File: src/rtl/cpu_types_pkg.sv
// Shared CPU types: register specifiers and the hazard sequencer state encoding.
package cpu_types_pkg;

    localparam int REG_W = 5;

    typedef logic [REG_W-1:0] regbits_t;

    typedef enum logic [1:0] {
        RUN     = 2'd0,
        MEMWAIT = 2'd1,
        HALTED  = 2'd2
    } pipe_state_t;

endpackage

File: src/rtl/pipe_hazard_ctrl_load_use_detect.sv
// Load-use hazard compare: a load in EX whose destination is a source of the instr in ID.
module load_use_detect
    import cpu_types_pkg::*;
(
    input  logic     ex_dREN,
    input  regbits_t ex_wsel,
    input  regbits_t id_rs,
    input  regbits_t id_rt,
    output logic     hazard
);

    // $zero is never a real dependency, so a load targeting r0 never stalls
    always_comb begin
        hazard = ex_dREN && (ex_wsel != '0) && ((ex_wsel == id_rs) || (ex_wsel == id_rt));
    end

endmodule

File: src/rtl/pipe_hazard_ctrl.sv
// Stall/flush sequencer for the 5-stage pipeline.
// Optional perf counters (stall_cnt, flush_cnt) are built when PIPE_PERF_CNT_EN is defined.
module pipe_hazard_ctrl
    import cpu_types_pkg::*;
#(
    parameter int CNT_W = 32
) (
    input  logic     CLK,
    input  logic     nRST,
    input  logic     ihit,
    input  logic     dhit,
    input  regbits_t id_rs,
    input  regbits_t id_rt,
    input  logic     id_jump,
    input  logic     ex_dREN,
    input  regbits_t ex_wsel,
    input  logic     mem_dREN,
    input  logic     mem_dWEN,
    input  logic     mem_br_taken,
    input  logic     wb_halt,
    output logic     pc_en,
    output logic     ifid_en,
    output logic     ifid_flush,
    output logic     idex_en,
    output logic     idex_flush,
    output logic     exmem_en,
    output logic     exmem_flush,
    output logic     memwb_en,
    output logic     memwb_flush,
    output logic     halt
`ifdef PIPE_PERF_CNT_EN
    ,
    output logic [CNT_W-1:0] stall_cnt,
    output logic [CNT_W-1:0] flush_cnt
`endif
);

    pipe_state_t state_q, state_d;
    logic        halt_q, halt_d;
    logic        load_use;
    logic        mem_stall;
    logic        stall_evt;
    logic        flush_evt;

    load_use_detect u_load_use_detect (
        .ex_dREN (ex_dREN),
        .ex_wsel (ex_wsel),
        .id_rs   (id_rs),
        .id_rt   (id_rt),
        .hazard  (load_use)
    );

    assign mem_stall = (mem_dREN || mem_dWEN) && !dhit;

    always_comb begin
        state_d = state_q;
        halt_d  = halt_q;
        if (state_q != HALTED) begin
            if (wb_halt) begin
                state_d = HALTED;
                halt_d  = 1'b1;
            end else if (state_q == RUN && mem_stall) begin
                state_d = MEMWAIT;
            end else if (state_q == MEMWAIT && dhit) begin
                state_d = RUN;
            end
        end
    end

    // Flushed registers also get en=0 so flush dominance never matters downstream
    always_comb begin
        pc_en       = 1'b1;
        ifid_en     = 1'b1;
        ifid_flush  = 1'b0;
        idex_en     = 1'b1;
        idex_flush  = 1'b0;
        exmem_en    = 1'b1;
        exmem_flush = 1'b0;
        memwb_en    = 1'b1;
        memwb_flush = 1'b0;
        stall_evt   = 1'b0;
        flush_evt   = 1'b0;
        if (!nRST) begin
            pc_en       = 1'b0;
            ifid_en     = 1'b0;
            ifid_flush  = 1'b1;
            idex_en     = 1'b0;
            idex_flush  = 1'b1;
            exmem_en    = 1'b0;
            exmem_flush = 1'b1;
            memwb_en    = 1'b0;
            memwb_flush = 1'b1;
        end else if (state_q == HALTED) begin
            pc_en    = 1'b0;
            ifid_en  = 1'b0;
            idex_en  = 1'b0;
            exmem_en = 1'b0;
            memwb_en = 1'b0;
        end else if (mem_stall) begin
            pc_en       = 1'b0;
            ifid_en     = 1'b0;
            idex_en     = 1'b0;
            exmem_en    = 1'b0;
            memwb_en    = 1'b0;
            memwb_flush = 1'b1;
            stall_evt   = 1'b1;
        end else if (mem_br_taken) begin
            ifid_en     = 1'b0;
            ifid_flush  = 1'b1;
            idex_en     = 1'b0;
            idex_flush  = 1'b1;
            exmem_en    = 1'b0;
            exmem_flush = 1'b1;
            flush_evt   = 1'b1;
        end else if (load_use) begin
            pc_en      = 1'b0;
            ifid_en    = 1'b0;
            idex_en    = 1'b0;
            idex_flush = 1'b1;
            stall_evt  = 1'b1;
        end else if (id_jump) begin
            ifid_en    = 1'b0;
            ifid_flush = 1'b1;
            flush_evt  = 1'b1;
        end else if (!ihit) begin
            pc_en      = 1'b0;
            ifid_en    = 1'b0;
            ifid_flush = 1'b1;
            stall_evt  = 1'b1;
        end
    end

    always_ff @(posedge CLK or negedge nRST) begin
        if (!nRST) begin
            state_q <= RUN;
            halt_q  <= 1'b0;
        end else begin
            state_q <= state_d;
            halt_q  <= halt_d;
        end
    end

    assign halt = halt_q;

`ifdef PIPE_PERF_CNT_EN
    logic [CNT_W-1:0] stall_cnt_q, stall_cnt_d;
    logic [CNT_W-1:0] flush_cnt_q, flush_cnt_d;

    // Events are already suppressed in HALTED and reset, which freezes the counters
    always_comb begin
        stall_cnt_d = stall_cnt_q + CNT_W'(stall_evt);
        flush_cnt_d = flush_cnt_q + CNT_W'(flush_evt);
    end

    always_ff @(posedge CLK or negedge nRST) begin
        if (!nRST) begin
            stall_cnt_q <= '0;
            flush_cnt_q <= '0;
        end else begin
            stall_cnt_q <= stall_cnt_d;
            flush_cnt_q <= flush_cnt_d;
        end
    end

    assign stall_cnt = stall_cnt_q;
    assign flush_cnt = flush_cnt_q;
`else
    logic [CNT_W-1:0] unused_cnt_w;
    logic             unused_evt;
    assign unused_cnt_w = '0;
    assign unused_evt   = stall_evt ^ flush_evt;
`endif

endmodule

File: config.mk
export PLATFORM = ihp-sg13g2
export DESIGN_NAME = pipe_hazard_ctrl
export DESIGN_NICKNAME = d
export VERILOG_FILES = /design/src/rtl/cpu_types_pkg.sv /design/src/rtl/pipe_hazard_ctrl_load_use_detect.sv /design/src/rtl/pipe_hazard_ctrl.sv
export SDC_FILE = /design/constraint.sdc
export NUM_CORES = 1
export LEC_CHECK = 0
export ABC_AREA = 1
export BUFFER_PORTS_ARGS = -buffer_cell sg13g2_buf_2
export CAP_MARGIN = 20
export CORE_AREA = 20 20 83 86
export CTS_CLUSTER_SIZE = 6
export DETAILED_ROUTE_END_ITERATION = 10
export DIE_AREA = 0 0 103 106
export PLACE_DENSITY = 0.45
export SYNTH_ARGS = -nofsm -noshare
export SYNTH_HDL_FRONTEND = slang
export SYNTH_SLANG_ARGS = --single-unit
File: constraint.sdc
create_clock -name CLK -period 1.15 [get_ports CLK]
set_clock_uncertainty 0.15 [all_clocks]
set_input_delay 0.115 -clock CLK [delete_from_list [all_inputs] [get_ports CLK]]
set_output_delay 0.115 -clock CLK [all_outputs]
set_load 0.05 [all_outputs]
==> results of run 1 <==
==> cell usage after synthesis (all sizes together) <==
cell / instances
nor3: 1
nand3: 4
nand2: 16
nor2b: 1
a21oi: 2
nand3b: 1
dfrbpq: 3
a21o: 1
o21ai: 3
xnor2: 7
nor2: 8
xor2: 3
inv: 10
==> registers in the layout (all words and copies together) (netlist names) <==
name / flops
halt: 1
state_q: 2
==> per-layer routing <==
metal,GRT usage,part of all wire
Metal5,0,0
Metal4,0,0.0030
Metal3,0.0573,0.53
Metal2,0.0607,0.46
==> report_power, final <==
| part | switching, mW | internal, mW | total, mW |
|---|---|---|---|
| registers | 0 | 0.136 | 0.136 |
| logic | 0.0477 | 0.0516 | 0.0993 |
| clock network | 0.0347 | 0.0534 | 0.0883 |
==> final cells by class <==
type | instances | area share
timing repair buffer | 44 | 0.408
multi-input combinational | 47 | 0.388
sequential | 3 | 0.122
inverter | 10 | 0.0551
clock buffer | 3 | 0.0223
clock inverter | 1 | 0.00446
==> cells by family (layout without fill, tap and decap cells) <==
group | Yosys count | in the layout
and+or+nand+nor | 31 | 31
buffers and inverters | 10 | 58
xor gates and xnor gates | 10 | 10
DFF | 3 | 3
AOI/OAI and AO/OA | 6 | 6
==> worst min path at each step <==
| stage | startpoint | slack [ns] | cells past startpoint | to |
|---|---|---|---|---|
| floorplan | nRST | 0.06 | 0 | halt$_DFFE_PN0P_ |
| global placement | halt$_DFFE_PN0P_ | 0.12 | 1 | halt$_DFFE_PN0P_ |
| global route | wb_halt | 0.03 | 2 | halt$_DFFE_PN0P_ |
| finish | wb_halt | 0.03 | 2 | halt$_DFFE_PN0P_ |
| CTS | wb_halt | 0.03 | 2 | halt$_DFFE_PN0P_ |
| detailed placement | halt$_DFFE_PN0P_ | 0.13 | 1 | halt$_DFFE_PN0P_ |
==> worst max-delay path, stage by stage (launching register included) <==
cell and delay (ns):
dfrbpq_1 0.17, inv_2 0.04, nor2_2 0.03, inv_2 0.03, nand3_1 0.08, buf_4 0.11
nor2_2 0.07, nand2_2 0.07, nor2b_2 0.07, buf_8 0.10
==> timing repair <==
action | 4_1_cts | 5_1_grt
setup buffers | 5 | 3
setup endpoints to repair | 6 | 7
resized for setup | 11 | 8
hold buffers | 0 | 0
pin swaps | 3 | 0
==> impl_results.md, run 1 <==
- Htree depth: 1
- Worst slew pin tran: ~0.13 ns
- Count of final hold-check violations: 0
- DRC Markers: 0
- TNS Setup: -0.104 ns
- Placeable Area: roughly 3800 sq um
- First-pass GRT wire length: around 3300 um
- I/O pin cnt: 35
- Largest family of logic cells by synthesized area: simple AND/OR/NAND/NOR gates
- Cell variety after synth: 16
- Arr. time, crit path: 0.92 ns
- FF-to-FF End: state_q[0]$_DFFE_PN0P_
- Req. time, crit path: 0.88 ns
- Pwr/cell area: 266 nW/um^2
- Latest clock arrival within the worst-skew pair: 0.14 ns
- Full die area: 10,900 sq um
- Post-route core utilization: 0.323
- Multi-input logic area: 474 sq um
- Reg2reg setup slack: roughly 0.32 ns
- Simple-gate share of the synthesized area: 0.384
- Kind of critical path: flop to output port
- Share of layout cells above drive strength 1: 0.491
- Num CTS Buffers: 3
- MaxCap Viol Count: 0
- Max-fanout violation count: 0
- Worst setup path startpoint: state_q[1]$_DFFE_PN0P_
- Placed cell area: 1010 sq um
- WL Metal2: 1080 um
- Clock-pin slew on the worst setup and hold paths: 0.03 ns
- Grt total ovfl: 0
- Reg area: roughly 150 sq um
- First drt pass iteration count: 4
- Root buf cell: buf_2
- Port bufs: 34
- Worst R2R Path Depth: 5
- Final Hold Slack: 0.0332 ns
- Metal4 Wirelength: 7 um
- Fin nets: 134
- Maximum VDD drop: about 0.0048 V
- Leakage: around 170 nW
- Worst reg2reg path startpoint: state_q[1]$_DFFE_PN0P_
- Yosys top cell area share: 0.221
- Synthesized instance count: 60
- Most frequent cells in the layout: buf_2, nand2_1, buf_1, xnor2_1, buf_8
- Final setup margin: -0.0320 ns
- Die W: 103 um
- Status: finished, violations left
- Largest area contributor in the netlist: dfrbpq_1
- GP Congestion: approximately 0.56
- RSZ-0062 raised after global routing: true
- Initial Util: 0.176
- Avg Cell Area, Syn: 11.1 sq um
- Fmax: 0.846 GHz
- Vias/cell: 4.59
- Finished Cell Area: 1220 sq um
- Min Clock Period, post-route: 1.18 ns
- Syn nets: 85
- Mux cell area share after synthesis: 0
- Wirelength, routed: 2320 um
- Final period utilization: 1.03
- WL Metal3: 1240 um
- CP Max Fanout: 4
- DP HPWL: ~1900 um
- Total number of vias: 496
- Die Y: between 100 and 150 um
- Failing checks: negative setup slack
- CTS tree: built
- DR WL/cell: 21.5 um
- Layout area overhead: 83.1%
- Synth warnings: 1
- Final Max Slew Viols: 0
- TritonCTS Sinks: 3
- Inst Count DP: between 90 and 100
- Largest net degree at the start of global routing: 6
- Pre-CTS setup slack: -0.00147 ns
- Final setup vio count: 4
- Slew Limit Headroom: 0.948
- Vias in the first global route: 521
- Diode count: 0
- Startpoint types: flop
- Initial antenna violation count: 0
- Compound-Gate Fraction of Synth Area: 0.0872
- Syn Std Cell Area: 666 sq um
- Crit end category: output port
- Tap Count: 0
- #FFs+latches synth: 3
- Sequential share of the synthesized area: 0.221
- Ranking of synthesized cells by area: dfrbpq_1, xnor2_1, nand2_1
- Commonest non-fill, non-tap cell in the layout: buf_2
- PnR Total Power: 0.324 mW
- Xor/xnor cell area share of the yosys netlist: 0.218
- Hold crit path type: input port to flop
- Clock Path Buffers: 2
- Fillers: roughly 280
- Fin cells: 108
- Post-route ant nets: 0
- Gr usage total: 0.0295
- Critical Path End: ifid_en
- DR iter-0 viols: 29
- Rows: 16
No activity file was read; power rests on OpenSTA's default activity.
==> run 2, diff against run 1 <==
--- a/config.mk
+++ b/config.mk
@@ -9,6 +9,7 @@
 export BUFFER_PORTS_ARGS = -buffer_cell sg13g2_buf_2
 export CAP_MARGIN = 20
 export CORE_AREA = 20 20 83 86
+export CTS_BUF_LIST = sg13g2_buf_8 sg13g2_buf_16
 export CTS_CLUSTER_SIZE = 6
 export DETAILED_ROUTE_END_ITERATION = 10
 export DIE_AREA = 0 0 103 106
==> run 2 against run 1 <==
Against the previous run: the flow still finishes with violations (negative setup slack); sequential cell count unchanged; sequential power about the same; global-route usage about the same; setup slack better by 0.0075 ns; critical path depth up 1; fmax up 0.64%; largest cell class unchanged.
==> impl_results.md, run 2 (same netlist as run 1, synthesis figures left out) <==
- Status: finished, violations left
- Failing checks: negative setup slack
- Slew Limit Headroom: 0.946
- Commonest non-fill, non-tap cell in the layout: buf_2
- Worst R2R Path Depth: 4
- CP max stage cell: dfrbpq_1
- Reg2reg setup slack: approximately 0.4 ns
- Num CTS Buffers: 3
- Latest clock arrival within the worst-skew pair: 0.12 ns
- First-pass GRT wire length: 3220 um
- RSZ-0062 raised after global routing: true
- Full die area: roughly 11,000 sq um
- Fin nets: ~140
- Vias in the first global route: 502
- Share of layout cells above drive strength 1: 0.486
- Min Clock Period, post-route: 1.17 ns
- CP Max Fanout: 4
- Finished Cell Area: 1270 sq um
- Arr. time, crit path: 0.91 ns
- Post-route ant nets: 0
- Pre-CTS setup slack: -0.00147 ns
- Worst path max stage delay: 0.17 ns
- Final Hold Slack: around 0.052 ns
- Inst Count DP: 97
- Crit end category: output port
- Grt total ovfl: 0
- Worst slew pin tran: between 0.1 and 0.15 ns
- Tap Count: 0
- Worst Hold End: halt$_DFFE_PN0P_
- CTS tree: built
- MaxCap Viol Count: 0
- DRC Markers: 0
- Vias/cell: 4.63
- Hold Path Cell Cnt: 2
- Die Y: 106 um
- Clock-pin slew on the worst setup and hold paths: around 0.020 ns
- Metal4 Wirelength: 10 um
- DR iter-0 viols: 24
- Layout area overhead: 90.2%
- Total number of vias: 505
- Worst reg2reg path startpoint: state_q[1]$_DFFE_PN0P_
- Fin cells: between 100 and 150
- DP HPWL: 1930 um
- Kind of critical path: flop to output port
- I/O pin cnt: 35
- Final period utilization: 1.02
- Startpoint types: flop
- Final setup margin: -0.0245 ns
- First drt pass iteration count: 2
- Clock Path Buffers: 2
- Htree depth: 1
- Max FFs per register: 2
- Maximum VDD drop: 0.00186 V
- Biggest register: state_q
- Gr usage total: 0.0292
- Largest net degree at the start of global routing: 6
- Worst path cell trace: inv_2, nor2_2, inv_2, nand3_1, buf_4, inv_4, nand2_2, nand2_2, buf_1, buf_8
- Max-fanout violation count: 0
- Placeable Area: 3770 sq um
- Initial antenna violation count: 0
- DR WL/cell: between 20 and 25 um
- WL Metal2: 1050 um
- FF-to-FF End: state_q[0]$_DFFE_PN0P_
- Rows: 16
- Die W: between 100 and 150 um
- Root buf cell: buf_8
- WL Metal3: approximately 1300 um
- Most frequent cells in the layout: buf_2, nand2_1, buf_8, buf_1, xnor2_1
- Leakage: ~170 nW
- Initial Util: 0.176
- GP Congestion: between 0.5 and 0.6
- PnR Total Power: 0.480 mW
- Placed cell area: about 1000 sq um
- Count of final hold-check violations: 0
- Final Max Slew Viols: 0
- Port bufs: 34
- Req. time, crit path: 0.88 ns
- Hold_sp: wb_halt
- Hold crit path type: input port to flop
- Pwr/cell area: ~380 nW/um^2
- TritonCTS Sinks: 3
- Wirelength, routed: 2310 um
- Final setup vio count: 4
- Fmax: roughly 0.85 GHz
- Diode count: 0
## run 2: worst max-delay path by stage
| stage | start | to | slack (ns) | cells past startpoint |
|---|---|---|---|---|
| final | state_q[1]$_DFFE_PN0P_ | exmem_flush | -0.02 | 10 |
| after global routing | state_q[1]$_DFFE_PN0P_ | idex_flush | -0.11 | 11 |
| after CTS | state_q[1]$_DFFE_PN0P_ | ifid_flush | -0.03 | 11 |
| after detailed placement | ex_wsel[2] | ifid_flush | -0.001 | 10 |
| after global placement | ex_wsel[2] | pc_en | 0.006 | 10 |
| after floorplan | mem_dREN | ifid_en | -0.1 | 5 |
## run 2: metal layers
metal,global-route usage,part of all wire
Metal5,0,0
Metal2,0.0589,0.45
Metal3,0.0576,0.54
Metal4,0,0.0043
## run 2: layout make-up
type | instances | area (sq um)
fillers | 266 | 2510
repair buffers | 45 | 499
multi-input cells | 47 | 477
flip-flops and latches | 3 | 147
clock buffers | 3 | 70.8
inverters | 10 | 67.1
clock inverters | 1 | 5.44
## run 2: worst max-delay path: cells and delay by family, from the launching register on
family,cells,cell delay (ns)
buffers and inverters,6,0.39
AND/OR/NAND/NOR,4,0.21
flip-flops,1,0.17
## run 2: metrics by stage
step,utilization,TNS [ns]
6_report,0.336,-0.0781
5_1_grt,0.336,-0.512
4_1_cts,0.313,-0.0904
3_5_place_dp,0.269,-0.00147
3_3_place_gp,0.269,0
2_1_floorplan,-,-0.349
## run 2: where the power goes
part,internal [mW],switching [mW]
clock network,0.193,0.0502
logic,0.0517,0.0485
registers,0.136,0
total,0.381,0.0987
## run 2: repair_timing
action / CTS / global route
pin swaps: 2 / 2
gates resized for setup: 11 / 7
gates cloned: 0 / 0
hold buffers: 0 / 0
setup buffers: 2 / 7
endpoints found under the setup margin: 6 / 7
==> run 3, diff against run 2 <==
--- a/config.mk
+++ b/config.mk
@@ -13,7 +13,6 @@
 export CTS_CLUSTER_SIZE = 6
 export DETAILED_ROUTE_END_ITERATION = 10
 export DIE_AREA = 0 0 103 106
-export PLACE_DENSITY = 0.45
 export SYNTH_ARGS = -nofsm -noshare
 export SYNTH_HDL_FRONTEND = slang
 export SYNTH_SLANG_ARGS = --single-unit
==> run 3 against run 2 <==
Against the previous run: routed wire length shrank 2.9%; the flow still finishes with violations (negative setup slack); critical path depth grew 1; via count shrank 3.4%; critical path type unchanged; total power shrank 1.3%; combinational power is essentially flat; highest routed layer unchanged; setup slack gained 0.017 ns; utilization shrank 0.63 points; fmax grew 1.5%; hold slack lost 0.0028 ns; non-clock buffer count shrank 1; first-iteration DRC count grew 38%.
==> impl_results.md, run 3 (same netlist as run 1, synthesis figures left out) <==
- Status: finished, violations left
- Failing checks: negative setup slack
- Die W: 103 um
- Fmax: 0.864 GHz
- Share of layout cells above drive strength 1: 0.509
- Vias/cell: between 4 and 5
- GP Congestion: 0.587
- Most frequent cells in the layout: buf_2, nand2_1, buf_1, buf_8
- Worst R2R Path Depth: 5
- Num CTS Buffers: 3
- Hold crit path type: input port to flop
- Placeable Area: roughly 3800 sq um
- Biggest register: state_q
- Clock-pin slew on the worst setup and hold paths: around 0.02 ns
- Max FFs per register: 2
- Clock Path Buffers: 2
- Diode count: 0
- Hold Path Cell Cnt: 2
- Rows: 16
- Maximum VDD drop: 0.00138 V
- Vias in the first global route: around 530
- CP Max Fanout: 4
- MaxCap Viol Count: 0
- WL Metal3: ~1200 um
- Reg2reg setup slack: 0.31 ns
- Arr. time, crit path: 0.89 ns
- Min Clock Period, post-route: ~1.2 ns
- Crit end category: output port
- Max-fanout violation count: 0
- Leakage: 167 nW
- Latest clock arrival within the worst-skew pair: 0.12 ns
- Hold_sp: wb_halt
- Grt total ovfl: 0
- Worst reg2reg path startpoint: state_q[1]$_DFFE_PN0P_
- Pre-CTS setup slack: 0.00190 ns
- FF-to-FF End: state_q[0]$_DFFE_PN0P_
- Wirelength, routed: 2240 um
- Finished Cell Area: around 1200 sq um
- Layout area overhead: 86.6%
- Worst Hold End: halt$_DFFE_PN0P_
- Kind of critical path: flop to output port
- Slew Limit Headroom: 0.943
- Metal4 Wirelength: approximately 40 um
- I/O pin cnt: 35
- Post-route ant nets: 0
- DP HPWL: 1950 um
- Commonest non-fill, non-tap cell in the layout: buf_2
- DRC Markers: 0
- Die Y: 106 um
- DR iter-0 viols: 33
- Worst slew pin tran: 0.144 ns
- Placed cell area: 1010 sq um
- Count of final hold-check violations: 0
- Req. time, crit path: 0.88 ns
- Pwr/cell area: 381 nW/um^2
- DR WL/cell: approximately 21 um
- RSZ-0062 raised after global routing: true
- Total number of vias: 488
- Full die area: 10,900 sq um
- Fin nets: 134
- First drt pass iteration count: 4
- Tap Count: 0
- Initial Util: 0.176
- Largest net degree at the start of global routing: 6
- Gr usage total: 0.0303
- First-pass GRT wire length: 3410 um
- Final setup vio count: 2
- Final Max Slew Viols: 0
- WL Metal2: 1030 um
- TritonCTS Sinks: 3
- Hold_buf cts: 0
- Port bufs: 34
- Final period utilization: 1.01
- Htree depth: 1
- CTS tree: built
- Final setup margin: -0.00765 ns
- Fillers: 267
- Root buf cell: buf_8
- Startpoint types: flop
- Initial antenna violation count: 0
==> run 3: critical path: stages (launching register included) <==
cell,delay (ns)
dfrbpq_1,0.18
inv_2,0.04
nor2_2,0.06
inv_2,0.04
nand3_1,0.04
buf_4,0.10
inv_4,0.03
nand2_2,0.04
nand2_2,0.05
inv_2,0.04
nand2_2,0.05
buf_8,0.09
==> run 3: stage by stage <==
step / instances / utilization / power, mW / hold slack, ns / setup TNS, ns
after global routing: 108 / 0.329 / 0.496 / 0.0516 / -0.305
after CTS: 104 / 0.312 / 0.477 / 0.0477 / -0.0485
after floorplan: 60 / - / 0.181 / 0.0620 / -0.349
after detailed placement: 97 / 0.268 / 0.228 / 0.128 / 0
after global placement: 97 / 0.268 / 0.227 / 0.131 / 0
final: 108 / 0.329 / 0.474 / 0.0495 / -0.0132
==> run 3: repair_timing <==
item                                    in CTS  in global routing
setup buffers                                5                  5
resized for setup                            9                  8
endpoints found under the setup margin       6                  7
pin swaps                                    4                  2
cloned                                       0                  0
==> run 3: worst max-delay path by stage <==
stage	start	to	slack, ns	cells after the start
after floorplan	mem_dREN	ifid_en	-0.1	5
after global placement	ex_wsel[0]	ifid_flush	0.009	10
after detailed placement	ex_wsel[0]	ifid_flush	0.002	10
after CTS	state_q[1]$_DFFE_PN0P_	idex_flush	-0.02	11
after global routing	state_q[1]$_DFFE_PN0P_	ifid_flush	-0.08	11
final	state_q[1]$_DFFE_PN0P_	idex_flush	-0.008	11
==> run 3: per-layer routing <==
| metal | global-route usage | vias up | part of all wire |
|---|---|---|---|
| Metal2 | 0.0634 | 199 | 0.46 |
| Metal4 | 0.00138 | 0 | 0.018 |
| Metal5 | 0 | - | 0 |
| Metal3 | 0.0573 | 8 | 0.52 |
| Metal1 | - | 281 | - |
==> run 3: area by class of cell <==
type	count	area, sq um	area share
repair buffers	44	466	0.375
clock buffers	3	70.8	0.0569
flip-flops and latches	3	149	0.120
inverters	10	67.1	0.0540
clock inverters	1	5.44	0.00438
multi-input cells	47	484	0.390
==> run 3: power by group <==
| group | total, mW | internal (mW) | switching [mW] |
|---|---|---|---|
| clock | 0.240 | 0.193 | 0.0466 |
| combinational | 0.0975 | 0.0494 | 0.0481 |
| sequential | 0.137 | 0.137 | 0 |
